<file path="src/rtl/uibi_xbar_if.sv">
// Master-side bus of the UIBI crossbar: request fields from the master, and the
// read data / completion / error returned to it.
interface uibi_xbar_if #(
  parameter int XLEN        = 32,
  parameter int SLAVE_WIDTH = 4
);
  logic                        bus_req;
  logic                        bus_wen;
  logic [2:0]                  bus_mode;
  logic [SLAVE_WIDTH-1:0]      bus_num;
  logic [XLEN-SLAVE_WIDTH-1:0] bus_addr;
  logic [XLEN-1:0]             bus_dat_o;
  logic [XLEN-1:0]             bus_dat_i;
  logic                        bus_ready;
  logic                        bus_err;

  // master: the initiating core
  modport master (
    output bus_req, bus_wen, bus_mode, bus_num, bus_addr, bus_dat_o,
    input  bus_dat_i, bus_ready, bus_err
  );

  // slave: the crossbar's upstream port
  modport slave (
    input  bus_req, bus_wen, bus_mode, bus_num, bus_addr, bus_dat_o,
    output bus_dat_i, bus_ready, bus_err
  );
endinterface

</file>
<file path="src/rtl/uibi_xbar.sv">
// Single-master UIBI crossbar: captures one request, routes it to the addressed
// slave, waits for that slave's ready (or a timeout), then returns a one-cycle response.
module uibi_xbar #(
  parameter int                            XLEN        = 32,
  parameter int                            SLAVE_WIDTH = 4,
  parameter logic [(2**SLAVE_WIDTH)-1:0]   SLAVE_MASK  = 16'h3501,
  parameter int                            TIMEOUT     = 255
) (
  input  logic                                        clk,
  input  logic                                        rst,
  uibi_xbar_if.slave                                  mst,
  output logic [(2**SLAVE_WIDTH)-1:0]                 s_sel,
  output logic                                        s_wen,
  output logic [2:0]                                  s_mode,
  output logic [XLEN-SLAVE_WIDTH-1:0]                 s_addr,
  output logic [XLEN-1:0]                             s_dat_o,
  input  logic [(2**SLAVE_WIDTH)-1:0][XLEN-1:0]       s_dat_i,
  input  logic [(2**SLAVE_WIDTH)-1:0]                 s_ready
);
  localparam int NSLV = 2**SLAVE_WIDTH;
  localparam int AW   = XLEN - SLAVE_WIDTH;
  localparam int CW   = $clog2(TIMEOUT + 1);

  typedef struct packed {
    logic                   wen;
    logic [2:0]             mode;
    logic [SLAVE_WIDTH-1:0] num;
    logic [AW-1:0]          addr;
    logic [XLEN-1:0]        dat;
  } req_t;

  typedef enum logic [1:0] {IDLE, ACCESS, RESP} state_t;

  state_t          state_q, state_d;
  req_t            req_q;
  logic [CW-1:0]   cnt_q;
  logic [XLEN-1:0] rdata_q;
  logic            err_q;

  logic mapped, hit, tmo, sel_en;

  assign mapped = SLAVE_MASK[mst.bus_num];
  assign hit    = s_ready[req_q.num];
  assign tmo    = (cnt_q == CW'(TIMEOUT - 1));

  // state register
  always_ff @(posedge clk) begin
    if (rst) state_q <= IDLE;
    else     state_q <= state_d;
  end

  // next state
  always_comb begin
    state_d = state_q;
    case (state_q)
      IDLE:    if (mst.bus_req) state_d = mapped ? ACCESS : RESP;
      ACCESS:  if (hit || tmo)  state_d = RESP;
      RESP:    state_d = IDLE;
      default: state_d = IDLE;
    endcase
  end

  // outputs
  always_comb begin
    sel_en        = (state_q == ACCESS);
    mst.bus_ready = (state_q == RESP);
    mst.bus_err   = (state_q == RESP) && err_q;
    mst.bus_dat_i = rdata_q;
  end

  // request capture, access counter and response latch; ready beats timeout
  always_ff @(posedge clk) begin
    if (rst) begin
      req_q   <= '0;
      cnt_q   <= '0;
      rdata_q <= '0;
      err_q   <= 1'b0;
    end else begin
      case (state_q)
        IDLE: if (mst.bus_req) begin
          req_q <= '{wen: mst.bus_wen, mode: mst.bus_mode, num: mst.bus_num,
                     addr: mst.bus_addr, dat: mst.bus_dat_o};
          cnt_q <= '0;
          if (!mapped) begin
            rdata_q <= '0;
            err_q   <= 1'b1;
          end
        end
        ACCESS: begin
          if (hit) begin
            rdata_q <= s_dat_i[req_q.num];
            err_q   <= 1'b0;
          end else if (tmo) begin
            rdata_q <= '0;
            err_q   <= 1'b1;
          end else begin
            cnt_q <= cnt_q + 1'b1;
          end
        end
        default: ;
      endcase
    end
  end

  for (genvar n = 0; n < NSLV; n++) begin : g_sel
    assign s_sel[n] = sel_en && (req_q.num == SLAVE_WIDTH'(n));
  end

  assign s_wen   = req_q.wen;
  assign s_mode  = req_q.mode;
  assign s_addr  = req_q.addr;
  assign s_dat_o = req_q.dat;
endmodule

</file>
<file path="src/flat_wrapper.sv">
// flat-port wrapper written by rule: the top's interface ports become plain ports
module uibi_xbar_flat 
#(
  parameter int                            XLEN        = 32,
  parameter int                            SLAVE_WIDTH = 4,
  parameter logic [(2**SLAVE_WIDTH)-1:0]   SLAVE_MASK  = 16'h3501,
  parameter int                            TIMEOUT     = 255
)
  (clk, rst, s_sel, s_wen, s_mode, s_addr, s_dat_o, s_dat_i, s_ready, mst_bus_req, mst_bus_wen, mst_bus_mode, mst_bus_num, mst_bus_addr, mst_bus_dat_o, mst_bus_dat_i, mst_bus_ready, mst_bus_err);
  uibi_xbar_if #(.XLEN(XLEN), .SLAVE_WIDTH(SLAVE_WIDTH)) mst_i ();
  input  logic clk;
  input  logic rst;
  output logic [(2**SLAVE_WIDTH)-1:0] s_sel;
  output logic s_wen;
  output logic [2:0] s_mode;
  output logic [XLEN-SLAVE_WIDTH-1:0] s_addr;
  output logic [XLEN-1:0] s_dat_o;
  input  logic [(2**SLAVE_WIDTH)-1:0][XLEN-1:0] s_dat_i;
  input  logic [(2**SLAVE_WIDTH)-1:0] s_ready;
  input wire logic [$bits(mst_i.bus_req)-1:0] mst_bus_req;
  input wire logic [$bits(mst_i.bus_wen)-1:0] mst_bus_wen;
  input wire logic [$bits(mst_i.bus_mode)-1:0] mst_bus_mode;
  input wire logic [$bits(mst_i.bus_num)-1:0] mst_bus_num;
  input wire logic [$bits(mst_i.bus_addr)-1:0] mst_bus_addr;
  input wire logic [$bits(mst_i.bus_dat_o)-1:0] mst_bus_dat_o;
  output wire logic [$bits(mst_i.bus_dat_i)-1:0] mst_bus_dat_i;
  output wire logic [$bits(mst_i.bus_ready)-1:0] mst_bus_ready;
  output wire logic [$bits(mst_i.bus_err)-1:0] mst_bus_err;
  assign mst_i.bus_req = mst_bus_req;
  assign mst_i.bus_wen = mst_bus_wen;
  assign mst_i.bus_mode = mst_bus_mode;
  assign mst_i.bus_num = mst_bus_num;
  assign mst_i.bus_addr = mst_bus_addr;
  assign mst_i.bus_dat_o = mst_bus_dat_o;
  assign mst_bus_dat_i = mst_i.bus_dat_i;
  assign mst_bus_ready = mst_i.bus_ready;
  assign mst_bus_err = mst_i.bus_err;
  uibi_xbar #(.XLEN(XLEN), .SLAVE_WIDTH(SLAVE_WIDTH), .SLAVE_MASK(SLAVE_MASK), .TIMEOUT(TIMEOUT)) u_core (.clk(clk), .rst(rst), .mst(mst_i), .s_sel(s_sel), .s_wen(s_wen), .s_mode(s_mode), .s_addr(s_addr), .s_dat_o(s_dat_o), .s_dat_i(s_dat_i), .s_ready(s_ready));
endmodule
</file>
<file path="config.mk">
export PLATFORM = ihp-sg13g2
export DESIGN_NAME = uibi_xbar_flat
export DESIGN_NICKNAME = d
export VERILOG_FILES = /design/src/rtl/uibi_xbar_if.sv /design/src/rtl/uibi_xbar.sv /design/src/flat_wrapper.sv
export SDC_FILE = /design/constraint.sdc
export NUM_CORES = 1
export LEC_CHECK = 0
export BUFFER_PORTS_ARGS = -buffer_cell sg13g2_buf_1
export CORE_MARGIN = 30
export CORE_UTILIZATION = 32
export CTS_BUF_LIST = sg13g2_buf_16
export CTS_CLUSTER_DIAMETER = 60
export DETAILED_ROUTE_END_ITERATION = 7
export PLACE_DENSITY_LB_ADDON = 0.15
export SLEW_MARGIN = 10
export SYNTH_ARGS = -nofsm -noshare
export SYNTH_HDL_FRONTEND = slang
export SYNTH_SLANG_ARGS = --single-unit
</file>
<file path="constraint.sdc">
create_clock -name clk -period 1.95 [get_ports clk]
set_input_delay 0 -clock clk [delete_from_list [all_inputs] [get_ports clk]]
set_output_delay 0 -clock clk [all_outputs]
set_load 0.005 [all_outputs]
</file>
* Word-level counts from Yosys, hierarchy flattened
Memories as Yosys holds them, arrays and structs flattened.
Cells that the tools add are included.
** Cells by class
- Add/subtract/negate cells :: 1
- Order comparisons :: 2
- Equal/unequal tests :: 24
- Mux-type cells :: 23
- Reduce and logical (&&, ||, !) cells :: 25
** Operator list (number)
- two-way mux 32 bit :: 5
- binary-select mux 32 bit (select 4 bit) :: 1
- one-hot mux 32 bit (2 select lines) :: 1
- == test 4 bit (second input constant) :: 8
- two-way mux 8 bit :: 3
- logical AND 1 bit :: 17
- == test 4 x 3 -> 1 bit (second input constant) :: 4
- one-hot mux 8 bit (2 select lines) :: 1
- < comparator 4 x 5 -> 1 bit (second input constant) :: 2
- inequality test 2 bit (second input constant) :: 5
- adder 8 x 1 -> 8 bit (second input constant) :: 1
- == test 4 x 2 -> 1 bit (second input constant) :: 2
- == test 8 bit (second input constant) :: 1
- AND reduction 4 bit :: 2
- two-way mux 1 bit :: 6
- two-way mux 2 bit :: 3
- binary-select mux 1 bit (select 4 bit) :: 1
- == test 4 x 1 -> 1 bit (second input constant) :: 1
- zero test 4 bit :: 1
- one-hot mux 2 bit (2 select lines) :: 1
- AND reduction 2 bit :: 2
- inequality test 3 x 1 -> 1 bit (second input constant) :: 1
- == test 2 x 1 -> 1 bit (second input constant) :: 1
- == test 2 bit (second input constant) :: 1
- other kinds (4) :: 4
** Storage, ports and cells
- Register bits after elaboration :: 111
- Bits in read-only memories :: 16
- Bits of input ports :: 599
- Output and inout port bits :: 114
- Logic and storage cells :: 85
- Memories :: 1
** Memories
- (no name shown) :: words 16, bits a word 1, read ports 1, clocked after memory_dff 0, wr ports 0, RTL line uibi_xbar.sv:42 : assign mapped = SLAVE_MASK[mst.bus_num];

* Depth between registers and ports, before layout
Gate-level depths: netlist (run 1).
- Word-level depth :: 5
- Depth in mapped cells :: 8
- Mapped depth without buffers :: 5

* Worst setup path before layout (run 1)
Ideal clock, no wire load.
- Kind :: register to register
- From :: register u_core.req_q[60] in the netlist's numbering
- To :: register u_core.rdata_q[0], in the netlist u_core.mst.bus_dat_i[0]
- Setup time :: 119 ps
- Arrival :: 1246 ps
- Data required time :: 1831 ps
- Path slack :: 585 ps
- Cell stages (with the launch flop) :: 8
- Path buffers :: 3
- Clock period less this slack :: 1365 ps
- Cells stage by stage :: dfrbpq_1 > buf_1 > buf_2 > buf_4 > mux4_1 > mux4_1 > nor2b_1 > a21o_1
** On the way
- Cells in the longest elaborated chain, start to end :: 4
- Elaborated cells between the ends (all ways) :: 8
- Classes of those cells :: 1 x eq/ne; 6 x mux; 1 x reduce/logical
** Ends and longest elaborated chain
- from (decl) :: RTL line uibi_xbar.sv:35 : req_t req_q;
- from (signal assigned) :: RTL line uibi_xbar.sv:81 : req_q <= '{wen: mst.bus_wen, mode: mst.bus_mode, num: mst.bus_num,
- binary-select mux 1 bit (select 4 bit) / binary-select mux 32 bit (select 4 bit) (equally long branches) :: RTL line uibi_xbar.sv:43, uibi_xbar.sv:91
- two-way mux 1 bit (not written as such) / two-way mux 32 bit (equally long branches) :: RTL line uibi_xbar.sv:43, uibi_xbar.sv:91
- inequality test 3 x 1 -> 1 bit (no source line) / two-way mux 32 bit (equally long branches)
- AND reduction 4 bit (no source line) / one-hot mux 32 bit (2 select lines) (equally long branches)
- to (signal assigned) :: RTL line uibi_xbar.sv:91 : rdata_q <= s_dat_i[req_q.num];
- to (decl) :: RTL line uibi_xbar.sv:37 : logic [XLEN-1:0] rdata_q;
Parallel ways exist; a longest one is shown, timed or not. The select of a mux whose other input is x is not followed.
A chain may end at the register's enable or synchronous reset.

* Final worst setup path (run 1)
- From :: register u_core.req_q[61] in the netlist's numbering
- To :: register u_core.rdata_q[25], in the netlist u_core.mst.bus_dat_i[25]
Same word-level chain as after synthesis.

==> flow_metrics.tcl, run 1 <==
set metrics [dict create \
    report.final.slew_viol_count 0 \
    finalPower_mw 6.87 \
    num_rows 59 \
    ys_ff_latch 111 \
    powerDensity_mw_per_mm2 290 \
    cap_violations 0 \
    clk_pin_slew_ns 0.03 \
    cp.required_ns 2.06 \
    num_io_pins 713 \
    areaGrowthSynthToFinish_pct 47.3 \
    final.setup.tns_ns 0 \
    cts.sinks 111 \
    violations "max-fanout violations" \
    synth_area_mm2 0.0161 \
    period_minus_slack_ns 1.86 \
    ys_seq_area_share_pct 33.8 \
    synth-compound-area-share_pct 7.19 \
    grt_overflow_total 0 \
    antenna_left 0 \
    worst_pin_slew_ns 0.473 \
    synth_comb_area_leader "multiplexers" \
    clockRootBuffer "buf_16" \
    drive_gt1_share_pct 2.17 \
    netlist-cell-type-count 30 \
    max_slew_margin_pct 81.1 \
    vias_per_cell 5.85 \
    synth_top_area_share_pct 39.0 \
    cts_tree "built" \
    htreeDepth 4 \
    clock.fmax_ghz 0.537 \
    rr_worst_depth 8 \
    arrival_ns 1.97 \
    drv_fanout 1 \
    placed_area_mm2 0.0218 \
    fin_area_mm2 0.0237 \
    die_w_um 284 \
    skew_ns 0.00745 \
    place_ws_ns 0.0645 \
    synth.mux.area_fraction_pct 39.5 \
    rrSetupSlack_ns 0.09 \
    p_leak_nw 1780 \
    insertion_delay_ns 0.22 \
    wl_per_cell_um 45.5 \
    fp.dieH_um 284 \
    synth_xor_area_share_pct 0 \
    startpoint_type "register" \
    path_class "register to register" \
    synthFlopType "dfrbpq_1" \
    start_util_pct 32.3 \
    grt_max_degree 17 \
    antenna_found_initial 1 \
    clockBufferDepth 2 \
    rsz0062_at_grt "false" \
    finalSetupViolCount 0 \
    utilization_pct 47.5 \
    yosys_warnings 1 \
    worst_slack_ns 0.0892 \
    syn_area_per_cell_um2 20.5 \
    grt_pass1_wl_um 101000 \
    first_pass_iters 4 \
    hold_violations 0 \
    netlist_instances 784 \
    regToRegStartpoint "u_core.req_q[61]$_SDFFE_PP0P_" \
    taps 0 \
    r2r_end "u_core.mst.bus_dat_i[25]$_SDFFE_PP0P_" \
    finalCritPeriodShare_pct 95.4 \
    vdd_ir_drop_max_mv 3.13 \
    drtIter0Drc 590 \
    hold_path.class "primary input to register" \
    cts_inserted_buffers 17 \
    portBuffers 712 \
    grt_pass1_vias 11000 \
    synth-simple-area-share_pct 12.1 \
    ys_top_cells_by_area "mux4_1 (39%), dfrbpq_1 (34%), nand2_1 (6.5%), buf_1 (5.2%), a21oi_1 (4.1%)" \
    vias 9713 \
    wl_um 75500 \
    hpwl_um 68200 \
    outcome "complete, but fails checks" \
    grt_usage_pct 12.0 \
    dieArea_mm2 0.0809 \
    end_kind "register" \
    cp-startpoint "u_core.req_q[61]$_SDFFE_PP0P_" \
    yosys.area.top_type "mux4_1" \
    drc 0 \
    num-nets-final 2260 \
    crit_end "u_core.mst.bus_dat_i[25]$_SDFFE_PP0P_" \
    core_area_mm2 0.0499 \
    globalplace.congestion 0.740 \
    path_max_fanout 7 \
]
-- report_power, final --
| group | internal [mW] | switching (mW) |
|---|---|---|
| Combinational | 0.978 | 0.660 |
| Clock | 1.26 | 0.687 |
| Sequential | 3.24 | 0.0471 |
-- kinds of logic after synthesis --
group,count (synthesis)
AO/OA/AOI/OAI,113
buffers and inverters,147
flip-flops,111
multiplexers,169
other,1
AND/OR/NAND/NOR,243
-- layer usage --
metal	wire length, um	global-route usage [%]
Metal4	2270	0.848
Metal3	37500	21.3
Metal2	35300	26.1
Metal5	428	0.132
-- worst max-delay path: stages, from the launching register on --
cell and delay [ns]:
dfrbpq_1 0.31, buf_2 0.19, buf_1 0.21, buf_1 0.24, buf_1 0.24, mux4_1 0.19
mux4_1 0.19, nor2b_1 0.08, a21o_1 0.10
-- final cells by class --
cell class	count	area, um2
Multi-Input combinational cell	525	9470
Timing Repair Buffer	891	7200
Tie cell	111	806
Inverter	4	21.8
Clock buffer	17	771
Clock inverter	1	5.44
Sequential cell	111	5440
Antenna cell	1	5.44
Fill cell	2920	26200
-- registers in the layout, indices dropped and copies added, names as in the netlist --
name                  cells
u_core.s_wen              1
u_core.s_mode             3
u_core.mst.bus_dat_i     32
u_core.cnt_q              8
u_core.req_q              4
u_core.state_q            2
u_core.err_q              1
u_core.s_dat_o           32
u_core.s_addr            28
-- metrics by stage --
stage	hold slack, ns	instances
6_report	0.0406	1661
3_3_place_gp	0.167	1574
5_1_grt	0.0122	1661
2_1_floorplan	0.106	894
4_1_cts	0.00118	1660
3_5_place_dp	0.170	1574
-- worst min-delay path by stage --
stage | start | endpoint | depth (start not counted)
finish | mst_bus_req | u_core.state_q[0]$_SDFFE_PP0P_ | 3
global route | mst_bus_req | u_core.state_q[0]$_SDFFE_PP0P_ | 3
CTS | mst_bus_req | u_core.state_q[0]$_SDFFE_PP0P_ | 3
detailed placement | mst_bus_dat_o[20] | u_core.s_dat_o[20]$_SDFFE_PP0P_ | 3
global placement | mst_bus_addr[20] | u_core.s_addr[20]$_SDFFE_PP0P_ | 3
floorplan | mst_bus_num[0] | u_core.req_q[60]$_SDFFE_PP0P_ | 2
-- cell usage after synthesis, drive strengths merged, types with 2 or more instances --
master and number:
buf 143, mux4 165, nor4 6, nand2b 4, nand3 5, nand3b 2
dfrbpq 111, nor2b 37, nor2 22, and2 7, nand4 2, o21ai 4
a21o 33, mux2 4, inv 4, nor3 7, or3 2, and4 2
nand2 144, a21oi 74
-- layout by cell type, fill, tap and decap left out, types with 6 or more instances in the layout --
cell type      netlist  layout
nor2b_1             37      37
buf_16               0      17
nor2_1              22      22
a21o_1              33      33
tiehi                1     111
nand2_1            144     144
and2_1               7       7
nor4_1               6       6
dfrbpq_1           111     111
nor3_1               7       7
buf_8                4       6
mux4_1             165     165
dlygate4sd3_1        0      68
buf_2               18      12
a21oi_1             73      73
buf_1              116     805
-- what timing repair did --
| action | CTS | global route |
|---|---|---|
| gates resized for setup | 0 | 0 |
| setup buffers | 0 | 0 |
| hold endpoints to repair | 68 | 0 |
| hold buffers | 68 | 0 |
Note: power is estimated with default switching activity, not from simulation.
==> run 2, diff against run 1 <==
CORE_ASPECT_RATIO = 1.75   (was not set)
==> flow_metrics.tcl, run 2 (same netlist as run 1, synthesis figures left out) <==
set metrics [dict create \
    num-nets-final 2260 \
    multi_input_area_mm2 0.00947 \
    htreeDepth 4 \
    drtIter0Drc 495 \
    end_kind "register" \
    path_max_fanout 8 \
    period_minus_slack_ns 1.80 \
    first_pass_iters 4 \
    outcome "complete, but fails checks" \
    crit_path_top_delay_cell "dfrbpq_1" \
    grt_usage_pct 12.0 \
    max_slew_margin_pct 84.7 \
    vias 9542 \
    hold_slack_ns 0.0429 \
    arrival_ns 1.91 \
    wl_per_cell_um 45.4 \
    antenna_found_initial 3 \
    globalplace.congestion 0.768 \
    powerDensity_mw_per_mm2 288 \
    clock.fmax_ghz 0.556 \
    grt_overflow_total 0 \
    areaGrowthSynthToFinish_pct 47.5 \
    path_class "register to register" \
    grt_pass1_wl_um 100000 \
    route.metal3.wl_um 39200 \
    cts_inserted_buffers 17 \
    clockRootBuffer "buf_16" \
    core_area_mm2 0.0498 \
    hold_violations 0 \
    fp.dieH_um 357 \
    taps 0 \
    hold_path.class "primary input to register" \
    die_w_um 230 \
    num_io_pins 713 \
    hpwl_um 68900 \
    path_cells "buf_2 > buf_1 > buf_1 > buf_1 > mux4_1 > mux4_1 > nor2b_1 > a21o_1" \
    final.setup.tns_ns 0 \
    fill_cells 2947 \
    grt_max_degree 17 \
    insertion_delay_ns 0.23 \
    mostFrequentLayoutCells "buf_1 (799), mux4_1 (165), nand2_1 (144)" \
    p_leak_nw 1760 \
    cts_setup_buffers 0 \
    cp.required_ns 2.06 \
    worst_pin_slew_ns 0.384 \
    num_rows 78 \
    dieArea_mm2 0.0819 \
    rsz0062_at_grt "false" \
    grt_pass1_vias 10900 \
    violations "max-fanout violations" \
    clockBufferDepth 2 \
    top_layer_used "Metal5" \
    drv_fanout 1 \
    skew_ns 0.00760 \
    finalCritPeriodShare_pct 92.3 \
    startpoint_type "register" \
    vias_per_cell 5.73 \
    antenna_left 0 \
    metal2_length_um 33800 \
    drc 0 \
    clk_pin_slew_ns 0.03 \
    drive_gt1_share_pct 2.53 \
    cp_slowest_stage_delay_ns 0.29 \
    wl_um 75500 \
    report.final.slew_viol_count 0 \
    utilization_pct 47.7 \
    cts.sinks 111 \
    cap_violations 0 \
    crit_top_cell "buf_1" \
    vdd_ir_drop_max_mv 8.36 \
    portBuffers 712 \
    start_util_pct 32.3 \
    finalSetupViolCount 0 \
    final_common_cell "buf_1" \
    cts_tree "built" \
    wl_metal4_um 2360 \
    seq_area_mm2 0.00544 \
]
-- run 2: cell types whose count changed in the layout (fill, tap and decap cells not counted), sizes merged --
cell | previous run | this run
antennanp | 1 | 4
-- run 2: final timing paths --
kind	cells past startpoint	slack (ns)	endpoint	startpoint
setup / recovery	8	0.15	u_core.mst.bus_dat_i[8]$_SDFFE_PP0P_	u_core.req_q[61]$_SDFFE_PP0P_
hold / removal	2	0.04	u_core.s_dat_o[12]$_SDFFE_PP0P_	rst
setup reg to reg	8	0.15	u_core.mst.bus_dat_i[8]$_SDFFE_PP0P_	u_core.req_q[61]$_SDFFE_PP0P_
hold reg to reg	2	0.29	u_core.s_dat_o[21]$_SDFFE_PP0P_	u_core.s_dat_o[21]$_SDFFE_PP0P_
-- run 2: area by class of cell --
type	count	share of cell area, %
timing repair buffer	891	30.4
clock inverter	1	0.0229
inverter	4	0.0916
multi-input combinational	525	39.8
antenna	4	0.0916
sequential	111	22.9
clock buffer	17	3.24
tie	111	3.39
-- run 2: per-layer routing --
metal / track usage [%] / vias up
Metal5: 0 / -
Metal4: 1.31 / 8
Metal1: - / 4799
Metal2: 25.1 / 4579
Metal3: 21.7 / 156
-- run 2: power breakdown --
part / switching (mW) / total, mW / internal, mW
registers: 0.0431 / 3.28 / 3.24
logic: 0.660 / 1.64 / 0.978
clock network: 0.668 / 1.93 / 1.26
total: 1.37 / 6.85 / 5.48
-- run 2: what timing repair did --
item	4_1_cts	5_1_grt
endpoints found under the hold margin	68	0
hold buffers	68	0
gates resized for setup	0	1
setup endpoints to repair	0	3
-- run 2: per-stage QoR --
stage / setup slack (ns) / instances / power, mW / cell area [um2]
3_5_place_dp: 0.101 / 1574 / 4.86 / 21900
5_1_grt: 0.0437 / 1663 / 7.10 / 23800
4_1_cts: 0.0608 / 1660 / 6.90 / 23700
2_1_floorplan: 0.585 / 894 / 4.32 / 16900
3_3_place_gp: 0.150 / 1574 / 4.84 / 21900
6_report: 0.150 / 1664 / 6.85 / 23800
-- run 2: critical path: cells and delay by family (launching register included) --
family / cells / cell delay [ns]
buffers and inverters: 4 / 0.82
AND/OR/NAND/NOR: 1 / 0.08
AO/OA/AOI/OAI: 1 / 0.10
multiplexers: 2 / 0.39
flip-flops: 1 / 0.29
==> run 3, diff against run 2 <==
CORE_UTILIZATION = 43   (was 32)
==> flow_metrics.tcl, run 3 (same netlist as run 1, synthesis figures left out) <==
set metrics [dict create \
    num_rows 67 \
    powerDensity_mw_per_mm2 287 \
    grt_max_degree 17 \
    cp_slowest_stage_delay_ns 0.31 \
    areaGrowthSynthToFinish_pct 47.2 \
    p_seq_share_pct 48.3 \
    finalSetupViolCount 0 \
    num_io_pins 713 \
    cts.sinks 111 \
    grt_usage_pct 14.8 \
    clock.fmax_ghz 0.547 \
    hold_path.class "primary input to register" \
    crit_path_top_delay_cell "dfrbpq_1" \
    num-nets-final 2261 \
    power_switching_mw 1.33 \
    final_common_cell "buf_1" \
    crit_top_cell "buf_1" \
    vias_per_cell 5.97 \
    hold_slack_ns 0.0156 \
    path_cells "buf_2 > buf_1 > buf_1 > buf_1 > mux4_1 > mux4_1 > nor2b_1 > a21o_1" \
    drv_fanout 1 \
    arrival_ns 1.93 \
    antenna_found_initial 4 \
    max_slew_margin_pct 82.1 \
    fill_cells 1867 \
    taps 0 \
    globalplace.congestion 0.805 \
    p_comb_share_pct 23.9 \
    drtIter0Drc 764 \
    worst_slack_ns 0.123 \
    multi_input_area_mm2 0.00947 \
    drive_gt1_share_pct 2.41 \
    drc 0 \
    mostFrequentLayoutCells "buf_1 (803), mux4_1 (165), nand2_1 (144)" \
    first_pass_iters 5 \
    fp.dieH_um 316 \
    grt_pass1_wl_um 99000 \
    worst_pin_slew_ns 0.448 \
    place_ws_ns 0.0469 \
    start_util_pct 43.6 \
    path_max_fanout 8 \
    hold_violations 0 \
    grt_overflow_total 0 \
    wl_per_cell_um 44.6 \
    clockBufferDepth 2 \
    clk_pin_slew_ns 0.03 \
    period_minus_slack_ns 1.83 \
    finalNonFillerCells 1665 \
    vias 9935 \
    finalCritPeriodShare_pct 93.7 \
    skew_ns 0.00820 \
    final.setup.tns_ns 0 \
    wl_um 74300 \
    sw_frac_of_total_pct 19.6 \
    vdd_ir_drop_max_mv 4.88 \
    cts_tree "built" \
    antenna_left 0 \
    finalPower_mw 6.81 \
    htreeDepth 4 \
    p_leak_nw 970 \
    rrSetupSlack_ns 0.12 \
    dieArea_mm2 0.0652 \
    p_int_mw 5.48 \
    cap_violations 0 \
    p_clk_share_pct 27.9 \
    rsz0062_at_grt "false" \
    cts_setup_buffers 0 \
    report.final.slew_viol_count 0 \
    portBuffers 712 \
    end_kind "register" \
    violations "max-fanout violations" \
    grt_pass1_vias 10700 \
    cts_inserted_buffers 17 \
    insertion_delay_ns 0.22 \
    hpwl_um 66600 \
    dp.cells 1576 \
    clockRootBuffer "buf_16" \
    cp.required_ns 2.06 \
    die_w_um 206 \
    outcome "complete, but fails checks" \
    startpoint_type "register" \
    core_area_mm2 0.0370 \
    path_class "register to register" \
    seq_area_mm2 0.00544 \
]
## run 3: cell types whose count changed in the layout (fill, tap and decap cells not counted)
cell and change:
dlygate4sd3_1 -1, buf_8 -2, buf_1 +4, buf_4 -4, buf_2 +4
## run 3: area by class of cell
cell class / count / share of cell area [%]
sequential: 111 / 22.9
antenna: 4 / 0.0918
multi-input combinational: 525 / 39.9
clock inverter: 1 / 0.0230
tie: 111 / 3.40
clock buffer: 17 / 3.25
timing repair buffer: 892 / 30.3
inverter: 4 / 0.0918
## run 3: timing repair
action                     4_1_cts  5_1_grt
hold buffers                    67        0
gates resized for setup          0        1
setup endpoints to repair        0       10
hold endpoints to repair        67        0
## run 3: power groups by stage
| stage | registers (mW) | clock network, mW | logic [mW] |
|---|---|---|---|
| 2_1_floorplan | 3.29 | 0 | 1.02 |
| 3_3_place_gp | 3.31 | 0 | 1.49 |
| 3_5_place_dp | 3.31 | 0 | 1.52 |
| 4_1_cts | 3.29 | 1.93 | 1.61 |
| 5_1_grt | 3.30 | 2.00 | 1.74 |
| 6_report | 3.29 | 1.90 | 1.63 |
## run 3: final timing paths
kind                                   from                                   end  cells after the start
max           u_core.req_q[61]$_SDFFE_PP0P_  u_core.mst.bus_dat_i[5]$_SDFFE_PP0P_                      8
min                                     rst       u_core.s_dat_o[14]$_SDFFE_PP0P_                      2
max reg2reg   u_core.req_q[61]$_SDFFE_PP0P_  u_core.mst.bus_dat_i[5]$_SDFFE_PP0P_                      8
min reg2reg  u_core.s_addr[23]$_SDFFE_PP0P_        u_core.s_addr[23]$_SDFFE_PP0P_                      2
## run 3: through the flow
stage	util, %	cell area (um2)
after CTS	64.1	23700
final	64.2	23700
after floorplan	-	16900
after global placement	59.0	21800
after detailed placement	59.0	21800
after global routing	64.2	23700
## run 3: per-layer routing
layer / GRT usage (%) / routed length, um / up-vias
Metal1: - / - / 4804
Metal2: 33.0 / 34100 / 4765
Metal3: 24.5 / 35000 / 350
Metal4: 2.85 / 5060 / 16
Metal5: 0 / 170 / -
## run 3: worst max-delay path, delay by kind of cell, from the launching register on
family | cells | cell delay [ns]
buf+inv | 4 | 0.84
mux | 2 | 0.37
flops | 1 | 0.31
compound gates | 1 | 0.10
simple gates | 1 | 0.08
